## config.mk

```make
export PLATFORM = asap7
export DESIGN_NAME = factor_game_ctrl
export DESIGN_NICKNAME = d
export VERILOG_FILES = /design/src/rtl/factor_pkg.sv /design/src/rtl/factor_qrom.sv /design/src/rtl/factor_game_ctrl.sv
export SDC_FILE = /design/constraint.sdc
export NUM_CORES = 1
export LEC_CHECK = 0
export BUFFER_PORTS_ARGS = -buffer_cell BUFx2_ASAP7_75t_R
export CAP_MARGIN = 10
export CORE_ASPECT_RATIO = 1.4
export CORE_MARGIN = 1
export CORE_UTILIZATION = 40
export CORNER = BC
export CTS_BUF_LIST = BUFx8_ASAP7_75t_R BUFx16f_ASAP7_75t_R
export CTS_CLUSTER_SIZE = 28
export DETAILED_ROUTE_END_ITERATION = 8
export MAX_ROUTING_LAYER = M5
export REMOVE_ABC_BUFFERS = 1
export SYNTH_ARGS = -nofsm -noshare
export SYNTH_HDL_FRONTEND = slang
export SYNTH_SLANG_ARGS = --single-unit
export TNS_END_PERCENT = 30
```

## constraint.sdc

```tcl
# times in ps, capacitances in fF
create_clock -name CLK -period 610 [get_ports CLK]
set_clock_uncertainty 5 [all_clocks]
set_input_delay 91.5 -clock CLK [delete_from_list [all_inputs] [get_ports CLK]]
set_output_delay 91.5 -clock CLK [all_outputs]
set_load 1 [all_outputs]
```

## src/rtl/factor_pkg.sv

```systemverilog
// Shared definitions for the factor game: state codes, exponent table, prime-select codes.
// Latency: n/a (types, constants and pure functions only).
// Backpressure: n/a.
// Used by factor_game_ctrl, factor_qrom and the 7-segment display decoder.
package factor_pkg;

  // State codes double as the display decoder's input, so they are fixed values.
  typedef enum logic [3:0] {
    ST_READY    = 4'b0010,
    ST_QUESTION = 4'b0011,
    ST_INPUT    = 4'b0100,
    ST_WRONG    = 4'b0111,
    ST_GOOD     = 4'b1000,
    ST_OUCH     = 4'b1001,
    ST_WIN      = 4'b1010,
    ST_LOSE     = 4'b1011
  } state_t;

  // Remaining prime exponents of the current question.
  typedef struct packed {
    logic [1:0] e2;
    logic [1:0] e3;
    logic [1:0] e5;
    logic [1:0] e7;
  } exps_t;

  // Prime selection codes carried on DIN.
  localparam logic [3:0] DIN_NONE = 4'd0;
  localparam logic [3:0] DIN_P2   = 4'd1;
  localparam logic [3:0] DIN_P3   = 4'd2;
  localparam logic [3:0] DIN_P5   = 4'd3;
  localparam logic [3:0] DIN_P7   = 4'd4;

  localparam int NUM_Q = 10;

  // Question table: {e2,e3,e5,e7} per question index.
  localparam exps_t Q_TABLE [NUM_Q] = '{
    exps_t'(8'h90),  // 0:  12 = 2^2*3
    exps_t'(8'h60),  // 1:  18 = 2*3^2
    exps_t'(8'h54),  // 2:  30 = 2*3*5
    exps_t'(8'h51),  // 3:  42 = 2*3*7
    exps_t'(8'h94),  // 4:  60 = 2^2*3*5
    exps_t'(8'h45),  // 5:  70 = 2*5*7
    exps_t'(8'h91),  // 6:  84 = 2^2*3*7
    exps_t'(8'h64),  // 7:  90 = 2*3^2*5
    exps_t'(8'h15),  // 8: 105 = 3*5*7
    exps_t'(8'h61)   // 9: 126 = 2*3^2*7
  };

  // Exponent of the prime selected by din; zero for any non-prime code.
  function automatic logic [1:0] exp_of(input exps_t exps, input logic [3:0] din);
    logic [1:0] e;
    e = 2'd0;
    case (din)
      DIN_P2:  e = exps.e2;
      DIN_P3:  e = exps.e3;
      DIN_P5:  e = exps.e5;
      DIN_P7:  e = exps.e7;
      default: e = 2'd0;
    endcase
    return e;
  endfunction

endpackage

```

## src/rtl/factor_qrom.sv

```systemverilog
// Question ROM: maps a question index to its prime exponents {e2,e3,e5,e7}.
// Latency: combinational.
// Backpressure: none.
// Ports: que (question index 0..9), exps (exponents; all zero for an index >= 10).
module factor_qrom
  import factor_pkg::*;
(
  input  logic [3:0] que,
  output exps_t      exps
);

  always_comb begin
    exps = '0;
    if (que < 4'(NUM_Q)) begin
      exps = Q_TABLE[que];
    end
  end

endmodule

```

## src/rtl/factor_game_ctrl.sv

```systemverilog
// Factor game controller: player factors a displayed number by repeatedly submitting primes.
// Latency: all outputs registered, changing one cycle after the causing button/timer event.
// Backpressure: none; buttons are one-cycle pulses and are dropped when not accepted.
// Ports: CLK, nRST (async active-low); BTN_START/BTN_SEL/BTN_OK debounced pulses;
//        STATE game state code, DIN selected prime (0 none, 1..4 = 2,3,5,7),
//        QUE question index, MISS misses in the current game.
module factor_game_ctrl
  import factor_pkg::*;
#(
  parameter int SHOW_CYC    = 25_000_000,
  parameter int TIMEOUT_CYC = 250_000_000,
  parameter int MAX_MISS    = 3
) (
  input  logic       CLK,
  input  logic       nRST,
  input  logic       BTN_START,
  input  logic       BTN_SEL,
  input  logic       BTN_OK,
  output logic [3:0] STATE,
  output logic [3:0] DIN,
  output logic [3:0] QUE,
  output logic [1:0] MISS
);

  localparam int TMAX = (SHOW_CYC > TIMEOUT_CYC) ? SHOW_CYC : TIMEOUT_CYC;
  localparam int TW   = (TMAX > 1) ? $clog2(TMAX) : 1;

  localparam logic [TW-1:0] SHOW_LAST    = TW'(SHOW_CYC - 1);
  localparam logic [TW-1:0] TIMEOUT_LAST = TW'(TIMEOUT_CYC - 1);
  localparam logic [2:0]    MISS_LIMIT   = 3'(MAX_MISS);

  state_t          state_q, state_d;
  logic [3:0]      din_q, din_d;
  logic [3:0]      que_q, que_d;
  logic [1:0]      miss_q, miss_d;
  exps_t           exps_q, exps_d;
  exps_t           exps_dec;
  exps_t           rom_exps;
  logic [TW-1:0]   timer_q, timer_d;
  logic [3:0]      cnt10_q;

  logic [1:0]      sel_exp;
  logic [2:0]      miss_sum;
  logic            show_done;
  logic            timeout;
  logic            hit;
  logic            last_miss;
  logic            solved;

  // The ROM is addressed by the free-running counter because that value becomes
  // QUE on the same edge that loads the exponents.
  factor_qrom u_qrom (
    .que  (cnt10_q),
    .exps (rom_exps)
  );

  assign show_done = (timer_q == SHOW_LAST);
  assign timeout   = (timer_q == TIMEOUT_LAST);
  assign sel_exp   = exp_of(exps_q, din_q);
  assign hit       = (sel_exp != 2'd0);
  assign miss_sum  = {1'b0, miss_q} + 3'd1;
  assign last_miss = (miss_sum == MISS_LIMIT);
  assign solved    = (exps_dec == '0);

  // Exponents after consuming one factor of the selected prime.
  always_comb begin
    exps_dec = exps_q;
    case (din_q)
      DIN_P2:  exps_dec.e2 = exps_q.e2 - 2'd1;
      DIN_P3:  exps_dec.e3 = exps_q.e3 - 2'd1;
      DIN_P5:  exps_dec.e5 = exps_q.e5 - 2'd1;
      DIN_P7:  exps_dec.e7 = exps_q.e7 - 2'd1;
      default: exps_dec = exps_q;
    endcase
  end

  // ---------------------------------------------------------------- state register
  always_ff @(posedge CLK or negedge nRST) begin
    if (!nRST) begin
      state_q <= ST_READY;
    end else begin
      state_q <= state_d;
    end
  end

  // ---------------------------------------------------------------- next state
  // In INPUT a submit always wins over the timeout on the same cycle.
  always_comb begin
    state_d = state_q;
    case (state_q)
      ST_READY: begin
        if (BTN_START) state_d = ST_QUESTION;
      end
      ST_QUESTION: begin
        if (show_done) state_d = ST_INPUT;
      end
      ST_INPUT: begin
        if (BTN_OK) begin
          if (hit) state_d = solved ? ST_WIN : ST_GOOD;
          else     state_d = last_miss ? ST_LOSE : ST_WRONG;
        end else if (timeout) begin
          state_d = last_miss ? ST_LOSE : ST_OUCH;
        end
      end
      ST_GOOD, ST_WRONG, ST_OUCH: begin
        if (show_done) state_d = ST_INPUT;
      end
      ST_WIN, ST_LOSE: begin
        if (BTN_START) state_d = ST_READY;
      end
      default: state_d = ST_READY;
    endcase
  end

  // ---------------------------------------------------------------- output/datapath next values
  always_comb begin
    din_d  = din_q;
    que_d  = que_q;
    miss_d = miss_q;
    exps_d = exps_q;
    case (state_q)
      ST_READY: begin
        if (BTN_START) begin
          que_d  = cnt10_q;
          exps_d = rom_exps;
          miss_d = 2'd0;
        end
      end
      ST_QUESTION: begin
        if (show_done) din_d = DIN_P2;
      end
      ST_INPUT: begin
        // A submit consumes the current selection; a simultaneous SEL is dropped.
        if (BTN_OK) begin
          if (hit) exps_d = exps_dec;
          else     miss_d = miss_sum[1:0];
        end else if (timeout) begin
          miss_d = miss_sum[1:0];
        end else if (BTN_SEL) begin
          din_d = (din_q == DIN_P7) ? DIN_P2 : din_q + 4'd1;
        end
      end
      ST_WIN, ST_LOSE: begin
        if (BTN_START) din_d = DIN_NONE;
      end
      default: begin
        din_d = din_q;
      end
    endcase

    // One shared timer: restarts on any state change, saturates instead of wrapping.
    if (state_d != state_q) begin
      timer_d = '0;
    end else if (timer_q != '1) begin
      timer_d = timer_q + 1'b1;
    end else begin
      timer_d = timer_q;
    end
  end

  // ---------------------------------------------------------------- datapath registers
  always_ff @(posedge CLK or negedge nRST) begin
    if (!nRST) begin
      din_q   <= DIN_NONE;
      que_q   <= 4'd0;
      miss_q  <= 2'd0;
      exps_q  <= '0;
      timer_q <= '0;
      cnt10_q <= 4'd0;
    end else begin
      din_q   <= din_d;
      que_q   <= que_d;
      miss_q  <= miss_d;
      exps_q  <= exps_d;
      timer_q <= timer_d;
      cnt10_q <= (cnt10_q == 4'd9) ? 4'd0 : cnt10_q + 4'd1;
    end
  end

  assign STATE = state_q;
  assign DIN   = din_q;
  assign QUE   = que_q;
  assign MISS  = miss_q;

endmodule

```

==> key figures <==
Setup path
  – Critical path type: reg2reg
  – Worst Setup End Kind: flip-flop
  – Slowest cell on crit path: AOI22x1
  – R2R depth: 4
  – Critical Path, Cell by Cell: INVx1 > OR4x1 > AOI22x1 > OA211x2
  – Worst endpoint data arrival time: 379 ps
  – CP required: 630 ps
  – Crit path max fanout: 31
  – Slowest stage delay, CP: 82 ps
  – CP startpoint kind: flip-flop
  – Worst r2r src: STATE[1]
  – R2R setup slack: 252 ps
  – RR Endpoint: timer_q[0]

Worst hold path
  – Min-delay worst type: reg2reg
  – Hold Path Sink: exps_q[3]
  – WHS Path Cells: 1
  – Worst Hold Launch: exps_q[3]

Floorplanning
  – Die footprint: 184 µm²
  – Chip Height: 15.6 µm
  – IO Pins: 19
  – Die width: 11.7 µm
  – FP Rows: 50
  – Initial Util: 40.5%
  – Core area: 131 µm²

Logic synthesis
  – Register area share after synthesis: 38.5%
  – Synthesized area per cell: 0.140 µm²
  – Synth warn: 1
  – Cells after synthesis: 380
  – Post-synth ARST share: 100%
  – Post-synth top area cell: DFFASRHQNx1
  – Share of the synthesized area in the top cell type: 38.5%
  – Count leader, synth: DFFASRHQNx1
  – Unique masters post-synth: 38
  – Top_reg_cell synth: DFFASRHQNx1
  – Dominant cells by area after synthesis: DFFASRHQNx1, OA211x2, XOR2x2, XNOR2x2, AO21x1
  – Flops & latches, synth: 54
  – Synth top cells by count: DFFASRHQNx1, INVx1, OA211x2, BUFx2
  – Cell Area, Synth: 53.2 µm²

Final layout
  – Share of layout cells above drive strength 1: 31.3%
  – ANT cells: 0
  – Finished Cell Area: 59.2 µm²
  – Area grow syn2layout: 11.3%
  – Layout Nets: 438

CTS
  – CTS tree: done
  – Worst-Skew Late Latency: 39 ps
  – CTS Root Cell: BUFx8
  – # Post-CTS Setup Buffers: 0
  – Clock sink count: 54
  – Worst-path clk slew: 16 ps
  – Hold_buf cts: 0
  – Max clock buf depth: 2
  – H-tree depth: 2
  – CTS buffer count: 5
  – Post-CTS Resized: 0

Placed design
  – PortBufs: 18
  – Post-DP Area: 57.8 µm²
  – Gpl congestion: 0.605
  – Post-DP HPWL: 728 µm

Global route
  – GRT overflow: 0
  – Total track usage: 8.95%
  – Vias in the first global route: 3,583
  – Pin count of the biggest net entering global routing: 55
  – First-pass GRT wire length: 1.67 mm

STA
  – Hold Vio Cnt, Final: 0
  – Setup TNS: 0 ps
  – Fin crit share: 58.8%
  – RSZ-0062 raised after global routing: no
  – Final slew viol count: 0
  – Worst-Margin Slew: 196 ps
  – Final Critical Period: 358 ps
  – Relative max-transition margin: 38.8%
  – Setup violators final: 0
  – Fmax: 2.79 GHz

Drt
  – Via density: 7.06
  – DRC viols: 0
  – Starting DRT DRC Count: 96
  – DR pass1 iterations: 3
  – Post-route ant nets: 0
  – Wire per inst: 1.92 µm
  – Routed wire length: 1.02 mm
  – DR vias: 3,771

Status
  – Status: completed

Power
  – Static leakage power: 30.8 nW
  – PD cells: 6540 nW/µm²
  – Max VDD drop: 1.88 mV

Job
  – Total of max-cap violations: 0
[power breakdown]
part / switching, mW / internal (mW) / leakage [nW]
clock network: 0.0495 / 0.0412 / 0.985
registers: 0.0196 / 0.121 / 5.75
logic: 0.0780 / 0.0781 / 24.1
total: 0.147 / 0.240 / 30.8
[cells in the final DEF, fill, tap and decap left out]
cell type,count
AO211x2,1
INVx1,36
NAND2x1,13
OR3x2,2
OA222x2,1
OAI21x1,10
CKINVDCx5p33,1
AND2x2,16
OR3x1,20
BUFx8,5
AND5x1,7
XOR2x2,17
AOI221x1,1
OA211x2,36
TIEHIx1,54
OR4x2,2
OR4x1,14
OA22x2,1
INVx3,1
XNOR2x2,11
OR2x4,2
OA221x2,1
BUFx2,18
OR5x1,4
INVx5,1
AO221x1,2
OR2x2,7
DFFASRHQNx1,54
AOI21x1,10
NAND3x1,1
AND3x1,11
NOR3x1,4
INVx2,2
AO21x1,20
AOI22x1,2
XNOR2x1,1
OA21x2,11
AO22x1,5
AND4x1,14
NOR2x1,15
[sequential cells by signal (all words and copies together) (netlist names)]
name and flops:
QUE 4, cnt10_q 4, MISS 2, timer_q 28, DIN 4, STATE 4
exps_q 8
[worst max path at each step]
stage / from / to / cells after the start
final: STATE[1] / timer_q[0] / 4
after global routing: STATE[1] / timer_q[2] / 4
after CTS: STATE[1] / timer_q[0] / 4
after detailed placement: STATE[1] / timer_q[0] / 4
after global placement: STATE[1] / timer_q[0] / 4
after floorplan: STATE[1] / DIN[3] / 7
[final cells by class]
cell class,instances,area [µm²]
inverters,38,1.69
tie cells,54,2.36
clock buffers,5,0.875
multi-input cells,262,29.1
fillers,718,72.0
flip-flops and latches,54,20.5
clock inverters,3,0.496
repair buffers,18,1.31
well taps,100,2.92
[metrics by stage]
| stage | cells | hold WS (ps) | total power, mW | worst slack (ps) | util, % |
|---|---|---|---|---|---|
| finish | 534 | 34.7 | 0.387 | 252 | 45.1 |
| global placement | 526 | 33.8 | 0.297 | 262 | 44.1 |
| CTS | 534 | 34.9 | 0.389 | 256 | 45.1 |
| floorplan | 408 | 32.7 | 0.269 | 296 | - |
| global route | 534 | 36.0 | 0.400 | 242 | 45.1 |
| detailed placement | 526 | 34.7 | 0.299 | 259 | 44.1 |
[worst max-delay path, delay by kind of cell, from the launching register on]
kind	cells	cell delay (ps)
AO/OA/AOI/OAI	2	120
buffers and inverters	1	68
flip-flops	1	64
AND/OR/NAND/NOR	1	78
[layer usage]
layer | vias up | global-route usage, % | routed length, µm
M2 | 2183 | 14.2 | 380
M7 | - | - | 0
M4 | 15 | 1.08 | 47
M5 | 0 | 1.46 | 18
M6 | 0 | - | 0
M3 | 160 | 16.2 | 577
M1 | 1413 | - | -
[cells by family after synthesis]
| group | synth area share [%] |
|---|---|
| XOR/XNOR | 8.77 |
| buffers and inverters | 6.77 |
| AND/OR/NAND/NOR | 24.0 |
| AO/OA/AOI/OAI | 21.9 |
| flip-flops | 38.5 |
| other | 0.0822 |
(Power assumes the default switching activity.)
